$ cat src/rtl/nfsr_keystream_ctrl.sv
// nfsr_keystream_ctrl: sequencer for an external NFSR keystream register.
// Loads a seed, discards WARMUP shifts, then packs serial output bits
// MSB-first into OUT_W-bit words delivered over a valid/ready handshake.
// The NFSR is frozen (shift_en low) while a word waits for the consumer.
// Optional build macro: NFSR_CTRL_ONES_CNT_EN adds a saturating ones_cnt
// output counting the 1 bits sampled during keystream generation.
module nfsr_keystream_ctrl #(
  parameter int WIDTH  = 24,
  parameter int WARMUP = 48,
  parameter int OUT_W  = 8
) (
  input  logic             Clk,
  input  logic             reset,
  input  logic             start,
  input  logic             abort,
  input  logic [WIDTH-1:0] seed,
  input  logic [15:0]      num_words,
  output logic             busy,
  output logic             done,
  output logic             Par_load,
  output logic             shift_en,
  output logic [WIDTH-1:0] nfsr_seed,
  input  logic             nfsr_ser_out,
  output logic [OUT_W-1:0] ks_data,
  output logic             ks_valid,
  input  logic             ks_ready
`ifdef NFSR_CTRL_ONES_CNT_EN
  ,
  output logic [15:0]      ones_cnt
`endif
);

  localparam int WCW = (WARMUP > 1) ? $clog2(WARMUP) : 1;
  localparam int BCW = (OUT_W > 1) ? $clog2(OUT_W) : 1;

  typedef enum logic [2:0] {
    S_IDLE = 3'd0,
    S_LOAD = 3'd1,
    S_WARM = 3'd2,
    S_GEN  = 3'd3,
    S_OUT  = 3'd4
  } state_t;

  state_t           state_q, state_d;

  logic             busy_q, busy_d;
  logic             done_q, done_d;
  logic             par_load_q, par_load_d;
  logic             shift_en_q, shift_en_d;
  logic [WIDTH-1:0] seed_q, seed_d;
  logic [OUT_W-1:0] ks_data_q, ks_data_d;
  logic             ks_valid_q, ks_valid_d;
  logic [OUT_W-1:0] sr_q, sr_d;
  logic [WCW-1:0]   warm_cnt_q, warm_cnt_d;
  logic [BCW-1:0]   bit_cnt_q, bit_cnt_d;
  logic [15:0]      remaining_q, remaining_d;
`ifdef NFSR_CTRL_ONES_CNT_EN
  logic [15:0]      ones_cnt_q, ones_cnt_d;
`endif

  // Session is accepted only from IDLE, without abort, and with work to do.
  logic start_acc;
  logic warm_last;
  logic bit_last;
  logic handshake;

  assign start_acc = (state_q == S_IDLE) && start && !abort && (num_words != 16'd0);
  assign warm_last = (32'(warm_cnt_q) == 32'(WARMUP - 1));
  assign bit_last  = (32'(bit_cnt_q) == 32'(OUT_W - 1));
  assign handshake = (state_q == S_OUT) && ks_valid_q && ks_ready;

  // State register.
  always_ff @(posedge Clk or posedge reset) begin
    if (reset) begin
      state_q <= S_IDLE;
    end else begin
      state_q <= state_d;
    end
  end

  // Next-state logic; abort overrides every other transition.
  always_comb begin
    state_d = state_q;
    if (abort) begin
      state_d = S_IDLE;
    end else begin
      case (state_q)
        S_IDLE: begin
          if (start_acc) state_d = S_LOAD;
          else           state_d = S_IDLE;
        end
        S_LOAD: begin
          if (WARMUP == 0) state_d = S_GEN;
          else             state_d = S_WARM;
        end
        S_WARM: begin
          if (warm_last) state_d = S_GEN;
          else           state_d = S_WARM;
        end
        S_GEN: begin
          if (bit_last) state_d = S_OUT;
          else          state_d = S_GEN;
        end
        S_OUT: begin
          if (handshake) begin
            if (remaining_q == 16'd1) state_d = S_IDLE;
            else                      state_d = S_GEN;
          end else begin
            state_d = S_OUT;
          end
        end
        default: state_d = S_IDLE;
      endcase
    end
  end

  // Output and datapath next values; control outputs decode the next state
  // so the registered versions line up with the state they belong to.
  always_comb begin
    busy_d      = (state_d != S_IDLE);
    par_load_d  = (state_d == S_LOAD);
    shift_en_d  = (state_d == S_WARM) || (state_d == S_GEN);
    done_d      = 1'b0;
    seed_d      = seed_q;
    ks_data_d   = ks_data_q;
    ks_valid_d  = ks_valid_q;
    sr_d        = sr_q;
    warm_cnt_d  = '0;
    bit_cnt_d   = '0;
    remaining_d = remaining_q;
`ifdef NFSR_CTRL_ONES_CNT_EN
    ones_cnt_d  = ones_cnt_q;
`endif
    if (abort) begin
      ks_valid_d = 1'b0;
    end else begin
      case (state_q)
        S_IDLE: begin
          if (start_acc) begin
            seed_d      = seed;
            remaining_d = num_words;
`ifdef NFSR_CTRL_ONES_CNT_EN
            ones_cnt_d  = 16'd0;
`endif
          end else if (start) begin
            // Zero-length session: acknowledge immediately, never touch the NFSR.
            done_d = 1'b1;
          end else begin
            done_d = 1'b0;
          end
        end
        S_WARM: begin
          warm_cnt_d = warm_cnt_q + WCW'(1);
        end
        S_GEN: begin
          bit_cnt_d = bit_cnt_q + BCW'(1);
          sr_d      = (sr_q << 1) | OUT_W'(nfsr_ser_out);
`ifdef NFSR_CTRL_ONES_CNT_EN
          if (nfsr_ser_out && (ones_cnt_q != 16'hFFFF)) begin
            ones_cnt_d = ones_cnt_q + 16'd1;
          end else begin
            ones_cnt_d = ones_cnt_q;
          end
`endif
        end
        S_OUT: begin
          if (!ks_valid_q) begin
            // First OUT cycle: publish the collected word.
            ks_data_d  = sr_q;
            ks_valid_d = 1'b1;
          end else if (ks_ready) begin
            ks_valid_d  = 1'b0;
            remaining_d = remaining_q - 16'd1;
            if (remaining_q == 16'd1) done_d = 1'b1;
            else                      done_d = 1'b0;
          end else begin
            ks_valid_d = 1'b1;
          end
        end
        default: begin
          ks_valid_d = ks_valid_q;
        end
      endcase
    end
  end

  // Output and datapath registers.
  always_ff @(posedge Clk or posedge reset) begin
    if (reset) begin
      busy_q      <= 1'b0;
      done_q      <= 1'b0;
      par_load_q  <= 1'b0;
      shift_en_q  <= 1'b0;
      seed_q      <= '0;
      ks_data_q   <= '0;
      ks_valid_q  <= 1'b0;
      sr_q        <= '0;
      warm_cnt_q  <= '0;
      bit_cnt_q   <= '0;
      remaining_q <= 16'd0;
`ifdef NFSR_CTRL_ONES_CNT_EN
      ones_cnt_q  <= 16'd0;
`endif
    end else begin
      busy_q      <= busy_d;
      done_q      <= done_d;
      par_load_q  <= par_load_d;
      shift_en_q  <= shift_en_d;
      seed_q      <= seed_d;
      ks_data_q   <= ks_data_d;
      ks_valid_q  <= ks_valid_d;
      sr_q        <= sr_d;
      warm_cnt_q  <= warm_cnt_d;
      bit_cnt_q   <= bit_cnt_d;
      remaining_q <= remaining_d;
`ifdef NFSR_CTRL_ONES_CNT_EN
      ones_cnt_q  <= ones_cnt_d;
`endif
    end
  end

  assign busy      = busy_q;
  assign done      = done_q;
  assign Par_load  = par_load_q;
  assign shift_en  = shift_en_q;
  assign nfsr_seed = seed_q;
  assign ks_data   = ks_data_q;
  assign ks_valid  = ks_valid_q;
`ifdef NFSR_CTRL_ONES_CNT_EN
  assign ones_cnt  = ones_cnt_q;
`endif

endmodule
$ cat config.mk
export PLATFORM = asap7
export DESIGN_NAME = nfsr_keystream_ctrl
export DESIGN_NICKNAME = d
export VERILOG_FILES = /design/src/rtl/nfsr_keystream_ctrl.sv
export SDC_FILE = /design/constraint.sdc
export NUM_CORES = 1
export LEC_CHECK = 0
export ABC_AREA = 1
export BUFFER_PORTS_ARGS = -buffer_cell BUFx2_ASAP7_75t_R
export CORE_ASPECT_RATIO = 1.4
export CORE_UTILIZATION = 45
export CORNER = TC
export DETAILED_ROUTE_END_ITERATION = 10
export PLACE_DENSITY = 0.8
export SLEW_MARGIN = 40
export SYNTH_ARGS = -nofsm -noshare
export SYNTH_HDL_FRONTEND = slang
export SYNTH_SLANG_ARGS = --single-unit
$ cat constraint.sdc
# times in ps, capacitances in fF
create_clock -name Clk -period 370 [get_ports Clk]
set_input_delay 74 -clock Clk [delete_from_list [all_inputs] [get_ports Clk]]
set_output_delay 74 -clock Clk [all_outputs]
set_load 0.5 [all_outputs]
$ cat asap7_excerpts/config.mk
# Some lines of asap7/config.mk
# The design's config.mk overrides what is set with ?=.
export DONT_USE_CELLS          = *x1p*_ASAP7* *xp*_ASAP7*
export DONT_USE_CELLS          += SDF* ICG*
export MIN_ROUTING_LAYER       ?= M2
export MIN_CLK_ROUTING_LAYER   ?= M4
export MAX_ROUTING_LAYER       ?= M7
$ cat asap7_excerpts/tech.lef
# Some lines of asap7/lef/asap7_tech_1x_201209.lef
LAYER M1
  TYPE ROUTING ;
  DIRECTION VERTICAL ;
  PITCH 0.036 ;
  WIDTH 0.018 ;
END M1
LAYER M2
  TYPE ROUTING ;
  DIRECTION HORIZONTAL ;
  WIDTH 0.018 ;
  PITCH 0.045 0.036 ;
END M2
LAYER M3
  TYPE ROUTING ;
  DIRECTION VERTICAL ;
  PITCH 0.036 ;
  WIDTH 0.018 ;
END M3
LAYER M4
  TYPE ROUTING ;
  DIRECTION HORIZONTAL ;
  PITCH 0.048 ;
  WIDTH 0.024 ;
END M4
LAYER M5
  TYPE ROUTING ;
  DIRECTION VERTICAL ;
  PITCH 0.048 ;
  WIDTH 0.024 ;
END M5
LAYER M6
  TYPE ROUTING ;
  DIRECTION HORIZONTAL ;
  PITCH 0.064 ;
  WIDTH 0.032 ;
END M6
LAYER M7
  TYPE ROUTING ;
  DIRECTION VERTICAL ;
  PITCH 0.064 ;
  WIDTH 0.032 ;
  TYPE ROUTING ;
  DIRECTION VERTICAL ;
END M7
# Some lines of asap7/lef/asap7sc7p5t_28_R_1x_220121a.lef
SITE asap7sc7p5t
  CLASS CORE ;
  SIZE 0.054 BY 0.270 ;
END asap7sc7p5t
$ cat asap7_excerpts/setRC.tcl
# Some lines of asap7/setRC.tcl
# Resistance in kohm and capacitance in fF, per um of wire. Final timing uses extracted values instead.
set_layer_rc -layer M2 -resistance 4.62311E-02 -capacitance 1.84542E-01
set_layer_rc -layer M3 -resistance 3.63251E-02 -capacitance 1.53955E-01
set_layer_rc -layer M4 -resistance 2.03083E-02 -capacitance 1.89434E-01
set_layer_rc -layer M5 -resistance 1.93005E-02 -capacitance 1.71593E-01
set_layer_rc -layer M6 -resistance 1.18619E-02 -capacitance 1.76146E-01
set_layer_rc -layer M7 -resistance 1.25311E-02 -capacitance 1.47030E-01
set_wire_rc -signal -resistance 3.23151E-02 -capacitance 1.73323E-01
set_wire_rc -clock -resistance 5.13971E-02 -capacitance 1.44549E-01
$ cat asap7_excerpts/cells.lib
/* Excerpt of the cell library that the flow read, with its values unchanged. It holds, for a
   selection of cell families, the type with the most total area after synthesis of run 1. It also
   covers part of the worst setup path after layout of run 1. Delay tables are given for some arcs
   of that path, cut to the rows and columns near its slews and loads. Of an arc's conditions, only
   those that set its delay on the path are kept. Units and nominal conditions, the same in each
   file, are given once. Everything else is left out. */
/* asap7/lib/NLDM/asap7sc7p5t_AO_RVT_TT_nldm_211120.lib.gz */
library (asap7sc7p5t_AO_RVT_TT_nldm_211120) {
  delay_model : table_lookup;
  capacitive_load_unit (1,ff);
  leakage_power_unit : "1pW";
  time_unit : "1ps";
  voltage_unit : "1V";
  nom_temperature : 25;
  nom_voltage : 0.7;
  operating_conditions (PVT_0P7V_25C) {
    process : 1;
    temperature : 25;
    voltage : 0.7;
  }
  lu_table_template (delay_template_7x7_x1) {
    variable_1 : input_net_transition;
    variable_2 : total_output_net_capacitance;
  }
  cell (AO21x1_ASAP7_75t_R) {
    area : 0.08748;
    leakage_power () {
      value : 121.333;
    }
    pin (Y) {
      direction : output;
      function : "(A1 * A2) + (B)";
    }
    pin (A1) {
      direction : input;
      capacitance : 0.556025;
    }
    pin (A2) {
      direction : input;
      capacitance : 0.57002;
    }
    pin (B) {
      direction : input;
      capacitance : 0.570737;
    }
  }
  cell (AOI21x1_ASAP7_75t_R) {
    area : 0.11664;
    pin (Y) {
      direction : output;
      function : "(!A1 * !B) + (!A2 * !B)";
      timing () {
        related_pin : "B";
        timing_sense : negative_unate;
        timing_type : combinational;
        when : "(A1 * !A2)";
        cell_rise (delay_template_7x7_x1) {
          index_1 ("10, 20");
          index_2 ("1.44, 2.88");
          values ( \
            "14.7002, 20.4118", \
            "17.9231, 23.5692" \
          );
        }
      }
    }
    pin (A1) {
      direction : input;
      capacitance : 1.11252;
    }
    pin (A2) {
      direction : input;
      capacitance : 0.963289;
    }
    pin (B) {
      direction : input;
      capacitance : 1.13437;
    }
  }
}
/* asap7/lib/NLDM/asap7sc7p5t_INVBUF_RVT_TT_nldm_220122.lib.gz */
library (asap7sc7p5t_INVBUF_RVT_TT_nldm_211120) {
  lu_table_template (delay_template_7x7_x1) {
    variable_1 : input_net_transition;
    variable_2 : total_output_net_capacitance;
  }
  cell (BUFx3_ASAP7_75t_R) {
    area : 0.08748;
    pin (Y) {
      direction : output;
      function : "A";
      timing () {
        related_pin : "A";
        timing_sense : positive_unate;
        timing_type : combinational;
        cell_rise (delay_template_7x7_x1) {
          index_1 ("10, 20, 40, 80");
          index_2 ("23.04, 46.08, 92.16");
          values ( \
            "46.9681, 77.5072, 138.462", \
            "50.1283, 80.6707, 141.619", \
            "55.5787, 85.9752, 146.954", \
            "62.842, 93.3083, 154.336" \
          );
        }
      }
    }
    pin (A) {
      direction : input;
      capacitance : 0.62959;
    }
  }
  cell (INVx2_ASAP7_75t_R) {
    area : 0.05832;
    pin (Y) {
      direction : output;
      function : "!A";
      timing () {
        related_pin : "A";
        timing_sense : negative_unate;
        timing_type : combinational;
        cell_fall (delay_template_7x7_x1) {
          index_1 ("40, 80, 160");
          index_2 ("2.88, 5.76, 11.52");
          values ( \
            "17.2747, 24.2315, 34.7631", \
            "22.9061, 32.6405, 46.77", \
            "30.1373, 43.4081, 62.7872" \
          );
        }
      }
    }
    pin (A) {
      direction : input;
      capacitance : 1.19281;
    }
  }
}
/* asap7/lib/NLDM/asap7sc7p5t_SEQ_RVT_TT_nldm_220123.lib */
library (asap7sc7p5t_SEQ_RVT_TT_nldm_220123) {
  lu_table_template (delay_template_7x7) {
    variable_1 : input_net_transition;
    variable_2 : total_output_net_capacitance;
  }
  cell (DFFASRHQNx1_ASAP7_75t_R) {
    area : 0.37908;
    leakage_power () {
      value : 288.555;
    }
    pin (QN) {
      direction : output;
      function : "IQN";
      timing () {
        related_pin : "CLK";
        timing_sense : non_unate;
        timing_type : rising_edge;
        cell_rise (delay_template_7x7) {
          index_1 ("10, 20, 40");
          index_2 ("5.76, 11.52");
          values ( \
            "80.8384, 105.117", \
            "84.197, 108.496", \
            "89.7751, 114.05" \
          );
        }
      }
    }
    pin (CLK) {
      direction : input;
      capacitance : 0.462899;
    }
    pin (D) {
      direction : input;
      capacitance : 0.561679;
    }
    pin (RESETN) {
      direction : input;
      capacitance : 0.73979;
    }
    pin (SETN) {
      direction : input;
      capacitance : 1.07945;
    }
    ff (IQN,IQNN) {
      clear : "!SETN";
      clocked_on : "CLK";
      next_state : "!D";
      preset : "!RESETN";
    }
  }
}
/* asap7/lib/NLDM/asap7sc7p5t_SIMPLE_RVT_TT_nldm_211120.lib.gz */
library (asap7sc7p5t_SIMPLE_RVT_TT_nldm_211120) {
  lu_table_template (delay_template_7x7_x1) {
    variable_1 : input_net_transition;
    variable_2 : total_output_net_capacitance;
  }
  cell (NAND2x1_ASAP7_75t_R) {
    area : 0.08748;
    leakage_power () {
      value : 91.2355;
    }
    pin (Y) {
      direction : output;
      function : "(!A) + (!B)";
    }
    pin (A) {
      direction : input;
      capacitance : 0.990183;
    }
    pin (B) {
      direction : input;
      capacitance : 0.990331;
    }
  }
  cell (NAND3x1_ASAP7_75t_R) {
    area : 0.16038;
    pin (Y) {
      direction : output;
      function : "(!A) + (!B) + (!C)";
      timing () {
        related_pin : "A";
        timing_sense : negative_unate;
        timing_type : combinational;
        cell_fall (delay_template_7x7_x1) {
          index_1 ("20, 40");
          index_2 ("0.72, 1.44, 2.88");
          values ( \
            "10.548, 13.2876, 17.7969", \
            "13.0771, 16.8545, 22.8364" \
          );
        }
      }
    }
    pin (A) {
      direction : input;
      capacitance : 1.29358;
    }
    pin (B) {
      direction : input;
      capacitance : 1.26033;
    }
    pin (C) {
      direction : input;
      capacitance : 1.208;
    }
  }
  cell (NOR2x1_ASAP7_75t_R) {
    area : 0.08748;
    leakage_power () {
      value : 82.0628;
    }
    pin (Y) {
      direction : output;
      function : "(!A * !B)";
      timing () {
        related_pin : "A";
        timing_sense : negative_unate;
        timing_type : combinational;
        cell_rise (delay_template_7x7_x1) {
          index_1 ("20, 40, 80");
          index_2 ("1.44, 2.88, 5.76, 11.52");
          values ( \
            "16.6966, 22.4117, 33.688, 56.1423", \
            "20.6124, 27.3509, 39.1046, 61.6119", \
            "25.9927, 34.468, 48.3573, 72.3288" \
          );
        }
      }
    }
    pin (A) {
      direction : input;
      capacitance : 1.00136;
    }
    pin (B) {
      direction : input;
      capacitance : 1.01718;
    }
  }
}
Cells and area after synthesis of run 1, for the excerpt's cell types:

Instances and area
* DFFASRHQNx1: count 72, area 27.294 µm²
* NOR2x1: count 70, area 6.124 µm²
* AO21x1: count 50, area 4.374 µm²
* NAND2x1: count 48, area 4.199 µm²
* AOI21x1: count 16, area 1.866 µm²
* NAND3x1: count 5, area 0.802 µm²
* BUFx3: count 4, area 0.350 µm²
* INVx2: count 1, area 0.058 µm²
* other types (19): count 170, area 13.137 µm²
* all cells: count 436, area 58.203 µm²

Cell delays on the worst setup path of the routed design of run 1:

With extracted wires. A load is pins plus wire; the timer also models wire resistance, so a delay can differ from the table's value at that load.

* kind: register -> register
* launch clock arrival: 61.8 ps

Arc by arc
* DFFASRHQNx1: pins CLK to QN, edges rise to rise, wire delay to the input 0.0 ps, slew at the input 23.0 ps, load 6.98 fF, arc delay 89.8 ps, output arrival 151.7 ps
* INVx2: pins A to Y, edges rise to fall, wire delay to the input 0.5 ps, slew at the input 75.7 ps, load 4.44 fF, arc delay 27.0 ps, output arrival 179.2 ps
* NOR2x1: pins A to Y, edges fall to rise, wire delay to the input 0.2 ps, slew at the input 34.0 ps, load 2.96 fF, arc delay 26.0 ps, output arrival 205.4 ps
* NAND3x1: pins A to Y, edges rise to fall, wire delay to the input 0.5 ps, slew at the input 33.3 ps, load 1.32 fF, arc delay 15.1 ps, output arrival 221.0 ps
* AOI21x1: pins B to Y, edges fall to rise, wire delay to the input 0.1 ps, slew at the input 18.8 ps, load 1.89 fF, arc delay 19.3 ps, output arrival 240.3 ps
* BUFx3: pins A to Y, edges rise to rise, wire delay to the input 0.1 ps, slew at the input 26.2 ps, load 43.91 fF, arc delay 71.5 ps, output arrival 312.0 ps
* NOR2x1: pins B to Y, edges rise to fall, wire delay to the input 16.7 ps, slew at the input 153.4 ps, load 0.89 fF, arc delay 28.2 ps, output arrival 356.9 ps
* AO21x1: pins B to Y, edges fall to fall, wire delay to the input 0.1 ps, slew at the input 31.8 ps, load 0.68 fF, arc delay 27.0 ps, output arrival 384.0 ps

* arrival time: 384.1 ps
* data required time: 427.5 ps
* slack: 43.4 ps

==> impl_metrics.toml, run 1 <==
[final_layout]
drive_gt1_share_pct = 23.9
fin_nets = 639
syn_to_final_growth_pct = 23.0
insertedDiodeCount = 0
final_cells = 696
num-fill-cells = 685
final_core_util_pct = 56.6

[global_route]
track_usage_pct = 7.50
grt_pass1_wl_um = 1780
overflow = 0
grt_max_degree = 73
grt_pass1_vias = 3869

[floorplan]
io_pins = 83
core_region_area_um2 = 126
fp.dieArea_um2 = 179
initial_core_util_pct = 46.0
num_rows = 49
die_w_um = 11.6
die_y_um = 15.5

[yosys]
ys_ff_latch = 72
synth_cell_types = 27
synth.avg_cell_area_um2 = 0.133
synth_cells = 436
synth_seq_area_share_pct = 46.9
syn_area_um2 = 58.2
yosysWarnings = 1

[detailed_routing]
wire_per_inst_um = 1.55
antenna_left = 0
drt-initial-drc-count = 98
finalWirelength_um = 1080
routed_via_density = 5.68
num_vias = 3956
drc = 0
dr.pass1.iters = 2

[timing]
fin_tns_setup_ps = 0
fin_crit_ps = 327
grt_setup_unrepaired = "no"
hold_viol_final = 0
clock-skew-final_ps = 4.32
setup_viol = 0
tightest_slew_ps = 153
relSlewSlack_pct = 52.1
final.period_utilization_pct = 88.3
fmax_ghz = 3.06
worst_slack_ps = 43.4
slew_viol_final = 0

[worst_setup_path]
critical_path_arrival_ps = 384
critPathLaunchType = "register"
slowest_delay_ps = 90
crit_buf_inv = 2
critPathRequiredTime_ps = 427
cpMostUsedCell = "NOR2x1"
cp-end-kind = "register"
crit_chain = "INVx2, NOR2x1, NAND3x1, AOI21x1, BUFx3, NOR2x1, AO21x1"
crit_fanout = 49
crit_family = "buffers and inverters"
cpMaxStageDelayCell = "DFFASRHQNx1"
path_class = "register to register"

[clock_tree]
cts.path.max_buffers = 2
postCtsSetupRepairBufs = 0
cts_tree = "built"
htreeDepth = 3
cts.sinks = 72
clk_latency_ps = 63
cts_resized = 0
clk_pin_slew_ps = 23
cts_buffers = 9
ctsRootBufferMaster = "BUFx4"
ctsHoldBuffers = 0

[place]
dp_slack_ps = 47.7
io_buffers = 82
place.gp.congestion = 0.527
dp.final_hpwl_um = 831
place_inst = 680

[power]
peakVddDrop_v = 0.00252
power.switching_mw = 0.227
pwr_density_cell_nw_per_um2 = 8830
swShare_pct = 35.9
combPwrFrac_pct = 30.6
seq_power_share_pct = 43.4
internal-power_mw = 0.405
p_clk_share_pct = 26.0
power_leakage_nw = 46.2
p_total_mw = 0.632

[run_status]
status = "finished, final reports clean"

[hold_path]
hold_class = "primary input to register"

[job]
maxCapViolations = 0
==> path summary, 6_finish.rpt <==
path	start	to	slack (ps)	cells after the start
worst max-delay path	state_q[2]	nfsr_seed[12]	43	7
worst min-delay path	abort	done	27	2
worst max register to register	state_q[2]	nfsr_seed[12]	43	7
worst min register to register	remaining_q[5]	remaining_q[5]	61	1
max in group asynchronous	reset	remaining_q[7]	288	3
min in group asynchronous	reset	nfsr_seed[1]	41	3
==> flip-flops by register name, summed over array words and instances, names as in the netlist <==
name	flops
ks_valid	1
busy	1
warm_cnt_q	6
shift_en	1
remaining_q	16
sr_q	8
bit_cnt_q	3
done	1
nfsr_seed	24
state_q	2
Par_load	1
ks_data	8
==> cells by family after synthesis <==
logic type,synth area share [%]
buffers and inverters,8.14
AOI/OAI and AO/OA,17.9
DFF,46.9
xor gates and xnor gates,1.38
other,0.0752
and+or+nand+nor,25.6
==> cell usage in the layout (no fill, tap or decap), types with 3 or more instances in the layout <==
cell | Yosys | final
NOR3x1 | 3 | 3
AO21x1 | 50 | 50
AOI21x1 | 16 | 16
DFFASRHQNx1 | 72 | 72
BUFx3 | 4 | 5
OR3x1 | 4 | 4
BUFx4 | 0 | 9
BUFx2 | 9 | 83
NOR2x2 | 3 | 3
AND2x2 | 13 | 13
TIEHIx1 | 1 | 72
OA21x2 | 10 | 10
INVx1 | 79 | 78
NOR2x1 | 70 | 70
NAND3x1 | 5 | 5
OAI21x1 | 24 | 24
NAND2x1 | 48 | 48
AND3x1 | 11 | 11
XOR2x2 | 4 | 4
==> metal layers <==
| metal | share of wire, % | routed length [um] | track usage [%] |
|---|---|---|---|
| M3 | 50 | 535 | 15.2 |
| M4 | 9.8 | 105 | 2.88 |
| M7 | 0 | 0 | 0 |
| M5 | 2.8 | 30 | 2.13 |
| M6 | 0 | 0 | 0 |
| M2 | 38 | 405 | 16.4 |
==> final cells by class <==
type	count	area, um2	share of cell area [%]
Tie cell	72	3.15	4.40
Clock inverter	3	0.262	0.367
Multi-Input combinational cell	268	26.1	36.5
Inverter	81	3.60	5.03
Tap cell	98	2.86	3.99
Clock buffer	13	1.57	2.20
Timing Repair Buffer	89	6.71	9.37
Sequential cell	72	27.3	38.1
==> synth_stat cells (all sizes together) <==
master     number  share of area, %
AOI22           1              0.25
AO21           50               7.5
NAND2          49               7.5
XOR2            4               1.1
XNOR2           1              0.28
NOR3            3              0.83
OA21           10               1.8
NAND3           5               1.4
OA211           2              0.40
AND3           11               1.7
TIEHI           1             0.075
OAI21          24               4.8
BUF            14               2.0
AND2           14               2.2
OR3             4              0.60
AND4            1              0.18
DFFASRHQN      72                47
NOR2           73                11
AOI21          16               3.2
INV            81               6.2
==> metrics by stage <==
step | hold WS [ps] | instance area (um2)
5_1_grt | 24.2 | 71.6
2_1_floorplan | 58.6 | 61.3
3_3_place_gp | 62.0 | 69.7
4_1_cts | 25.5 | 71.6
3_5_place_dp | 61.5 | 69.7
6_report | 26.9 | 71.6
==> power groups by stage <==
stage	registers (mW)	clock network, mW	logic (mW)
after global routing	0.277	0.174	0.205
after detailed placement	0.280	0	0.194
after floorplan	0.276	0	0.152
after global placement	0.279	0	0.190
final	0.274	0.165	0.193
after CTS	0.274	0.167	0.195
Power figures use the tool's default switching activity.
==> run 2, diff against run 1 <==
- SETUP_SLACK_MARGIN: not set -> 50.0
==> run 2 against run 1 <==
Against the previous run:
- worst hold slack improved by 0.42 ps
- non-clock buffer count increased by 4
- first-iteration DRC count rose by 7.1%
- critical path depth unchanged
- global-route usage hardly changed
- total power rose by 0.42%
- utilization up 0.43 points
- final area up 0.75%
- clock power barely moved
==> impl_metrics.toml, run 2 (synthesis results as in run 1) <==
[final_layout]
fin_nets = 643
mostFrequentLayoutCell = "BUFx2"
layout_common_cells = "BUFx2, INVx1, DFFASRHQNx1, TIEHIx1, NOR2x1"
syn_to_final_growth_pct = 23.9
largest_register_ffs = 24
drive_gt1_share_pct = 24.8
insertedDiodeCount = 0
final_core_util_pct = 57.0

[detailed_routing]
routed_via_density = 5.66
drc = 0
num_vias = 3961
antenna_left = 0
drt-initial-drc-count = 105
dr.pass1.iters = 2
finalWirelength_um = 1080
wire_per_inst_um = 1.54

[timing]
clock-skew-final_ps = 4.35
grt_setup_unrepaired = "yes"
fin_tns_setup_ps = 0
final.period_utilization_pct = 84.5
fmax_ghz = 3.20
setup_viol = 0
hold_viol_final = 0
fin_crit_ps = 313
slew_viol_final = 0
tightest_slew_ps = 145
whs_ps = 27.4
relSlewSlack_pct = 54.5

[global_route]
grt_max_degree = 73
grt_pass1_wl_um = 1790
grt_pass1_vias = 3875
overflow = 0
track_usage_pct = 7.51

[floorplan]
die_w_um = 11.6
io_pins = 83
die_y_um = 15.5
num_rows = 49
core_region_area_um2 = 126
fp.dieArea_um2 = 179
initial_core_util_pct = 46.0

[clock_tree]
cts_tree = "built"
clk_pin_slew_ps = 23
cts.path.max_buffers = 2
clk_latency_ps = 63
ctsRootBufferMaster = "BUFx4"
htreeDepth = 3
cts_buffers = 9
ctsHoldBuffers = 0
cts.sinks = 72

[worst_setup_path]
critPathRequiredTime_ps = 415
slowest_delay_ps = 83
critPathLaunchType = "register"
crit_buf_inv = 1
cpMostUsedCell = "NOR2x1"
cp-end-kind = "register"
rrSetupSlack_ps = 57
r2r_start = "shift_en"
path_class = "register to register"
crit_chain = "NAND2x2, NOR2x1, NAND3x1, AOI21x1, BUFx4, NOR2x1, AO21x1"
crit_family = "simple AND/OR/NAND/NOR gates"
cpMaxStageDelayCell = "DFFASRHQNx1"
critical_path_arrival_ps = 358
crit_fanout = 49
reg2reg_depth = 7
r2r-end = "nfsr_seed[12]"

[power]
peakVddDrop_v = 0.00252
power_leakage_nw = 47.3
pwr_density_cell_nw_per_um2 = 8800

[hold_path]
hold_class = "primary input to register"
whs_path_depth = 2
min-delay-start = "abort"
holdPathEnd = "done"

[place]
dp.final_hpwl_um = 831
io_buffers = 82
place.gp.congestion = 0.527

[job]
maxCapViolations = 0

[run_status]
status = "finished, final reports clean"
run 2: stage by stage:
stage	total power [mW]	cell area, um2	setup slack (ps)	instances
after floorplan	0.428	61.3	67.6	507
after global placement	0.469	69.7	54.7	680
after detailed placement	0.474	69.7	47.7	680
after CTS	0.637	71.7	51.5	697
after global routing	0.659	72.1	48.3	700
final	0.635	72.1	57.3	700
run 2: per-layer routing:
layer | track usage, % | wire, um
M7 | 0 | 0
M6 | 0 | 0
M5 | 2.13 | 31
M4 | 2.88 | 105
M3 | 15.3 | 538
M2 | 16.4 | 405
run 2: worst max path at each step:
stage / endpoint / cells past startpoint / slack (ps) / start
after global placement: busy / 10 / 55 / state_q[0]
after CTS: busy / 10 / 51 / shift_en
after global routing: busy / 10 / 48 / shift_en
final: nfsr_seed[12] / 7 / 57 / shift_en
after floorplan: remaining_q[3] / 9 / 68 / shift_en
after detailed placement: busy / 10 / 48 / state_q[0]
run 2: cell type report:
class | instances | area, um2
Timing Repair Buffer | 93 | 7.13
Clock inverter | 3 | 0.262
Tap cell | 98 | 2.86
Sequential cell | 72 | 27.3
Inverter | 81 | 3.60
Multi-Input combinational cell | 268 | 26.2
Clock buffer | 13 | 1.57
Tie cell | 72 | 3.15
Fill cell | 679 | 54.3
run 2: report_power, final:
group          internal, mW  switching [mW]  total, mW
Sequential            0.235          0.0395      0.275
Clock                0.0818          0.0830      0.165
Combinational        0.0886           0.107      0.195
run 2: timing repair:
item                                    4_1_cts  5_1_grt
gates cloned                                  0        0
resized for setup                             1        4
setup buffers                                 1        3
endpoints found under the setup margin        2       38
==> run 3, diff against run 2 <==
- clock period: 370 -> 290 ps (I/O delays scaled with it)
==> run 3 against run 2 <==
Against the previous run:
- fmax grew 15%
- global-route usage grew 0.42 points
- clock power grew 19%
- sequential power grew 25%
- die area is the same
- via count grew 4.8%
- critical path depth is the same
- combinational power grew 53%
- total power grew 32%
- final area grew 7.2%
==> impl_metrics.toml, run 3 (synthesis results as in run 1) <==
[timing]
slew_viol_final = 0
setup_viol = 0
final.period_utilization_pct = 93.9
relSlewSlack_pct = 59.9
tightest_slew_ps = 128
fmax_ghz = 3.67
fin_crit_ps = 272
hold_viol_final = 0
worst_slack_ps = 17.5
grt_setup_unrepaired = "yes"
clock-skew-final_ps = 4.07

[worst_setup_path]
crit_buf_inv = 1
critical_path_arrival_ps = 317
crit_chain = "NAND2x2, NOR2x1, NAND3x1, AOI21x1, BUFx10, NOR2x1, AO21x1"
cpMaxStageDelayCell = "DFFASRHQNx1"
crit_family = "simple AND/OR/NAND/NOR gates"
cp-end-kind = "register"
slowest_delay_ps = 73
critPathLaunchType = "register"
cpMostUsedCell = "NOR2x1"
reg2reg_depth = 7
r2r_start = "shift_en"
crit_fanout = 49
r2r-end = "nfsr_seed[22]"
critPathRequiredTime_ps = 335
path_class = "register to register"
rrSetupSlack_ps = 18

[clock_tree]
cts.path.max_buffers = 2
clk_pin_slew_ps = 24
cts_buffers = 9
cts.sinks = 72
ctsRootBufferMaster = "BUFx4"
htreeDepth = 3
clk_latency_ps = 63
cts_tree = "built"

[detailed_routing]
finalWirelength_um = 1160
num_vias = 4150
drt-initial-drc-count = 63
routed_via_density = 5.68
drc = 0
dr.pass1.iters = 3
antenna_left = 0
wire_per_inst_um = 1.59

[job]
maxCapViolations = 0

[global_route]
globalRoutem4Util_pct = 2.43
use_m3_pct = 16.2
grt_pass1_vias = 4066
overflow = 0
grt_max_degree = 50
grtUsagem2_pct = 18.1
track_usage_pct = 7.93
grt_pass1_wl_um = 1900
busiest_layer = "M2"

[power]
peakVddDrop_v = 0.00365
pwr_density_cell_nw_per_um2 = 10800
power_leakage_nw = 57.2

[place]
dp_slack_ps = 2.86
place.gp.congestion = 0.541
dp.final_hpwl_um = 839
io_buffers = 82

[final_layout]
drive_gt1_share_pct = 32.8
num-fill-cells = 634
fin_nets = 674
largest_register_ffs = 24
insertedDiodeCount = 0
seq_area_um2 = 27.3
multiInputGateArea_um2 = 27.9
layout_common_cells = "BUFx2, INVx1, DFFASRHQNx1, TIEHIx1, NOR2x1"
syn_to_final_growth_pct = 32.8
final_core_util_pct = 61.1
mostFrequentLayoutCell = "BUFx2"

[floorplan]
num_rows = 49
initial_core_util_pct = 46.0
die_w_um = 11.6
io_pins = 83
die_y_um = 15.5
core_region_area_um2 = 126
fp.dieArea_um2 = 179

[run_status]
status = "finished, final reports clean"

[hold_path]
min-delay-start = "seed[17]"
holdPathEnd = "nfsr_seed[17]"
whs_path_depth = 2
hold_class = "primary input to register"
## run 3: cell types whose count changed in the layout (fill, tap and decap cells not counted), moves of 10 or more
cell / previous run / this run
NAND2x1: 46 / 36
BUFx3: 6 / 28
NAND2x2: 3 / 13
NOR2x1: 70 / 58
BUFx6f: 2 / 12
NOR2x2: 3 / 15
## run 3: cell type report
type | count | area share [%]
Clock buffer | 11 | 1.72
Clock inverter | 4 | 0.415
Inverter | 81 | 4.70
Multi-Input combinational cell | 268 | 36.1
Sequential cell | 72 | 35.3
Tap cell | 98 | 3.70
Tie cell | 72 | 4.07
Timing Repair Buffer | 124 | 14.0
## run 3: layer usage
| metal | wire length, um | share of wire, % |
|---|---|---|
| M5 | 24 | 2.1 |
| M2 | 415 | 36 |
| M6 | 0 | 0 |
| M3 | 590 | 51 |
| M7 | 0 | 0 |
| M4 | 129 | 11 |
## run 3: where the power goes
group	leakage [nW]	internal (mW)	switching, mW
combinational	43.0	0.142	0.156
clock	2.05	0.0906	0.106
sequential	12.2	0.299	0.0442
## run 3: worst register-to-register path: stages, from the launching register on
cell and delay [ps]:
DFFASRHQNx1 73, NAND2x2 29, NOR2x1 23, NAND3x1 22
AOI21x1 20, BUFx10 41, NOR2x1 29, AO21x1 20
## run 3: how the worst max path moves through the flow
stage	depth (start not counted)	slack, ps	endpoint	start
6_report	7	18	nfsr_seed[22]	shift_en
5_1_grt	7	14	nfsr_seed[18]	shift_en
4_1_cts	9	26	remaining_q[13]	shift_en
3_5_place_dp	7	3	nfsr_seed[22]	state_q[2]
3_3_place_gp	7	16	remaining_q[11]	state_q[2]
2_1_floorplan	9	-11	remaining_q[3]	state_q[0]
## run 3: timing repair
item	CTS	global route
cloned	3	0
setup endpoints to repair	59	63
setup buffers	14	7
hold buffers	0	0
gates resized for setup	27	16
pin swaps	8	8
## run 3: stage by stage
stage	hold WS (ps)	std cells	power [mW]	area, um2	setup TNS (ps)
2_1_floorplan	52.6	507	0.554	62.4	-41.9
3_3_place_gp	60.9	691	0.614	71.2	0
3_5_place_dp	62.0	691	0.620	71.2	0
4_1_cts	11.7	723	0.839	75.5	0
5_1_grt	8.73	730	0.870	77.3	0
6_report	12.8	730	0.839	77.3	0
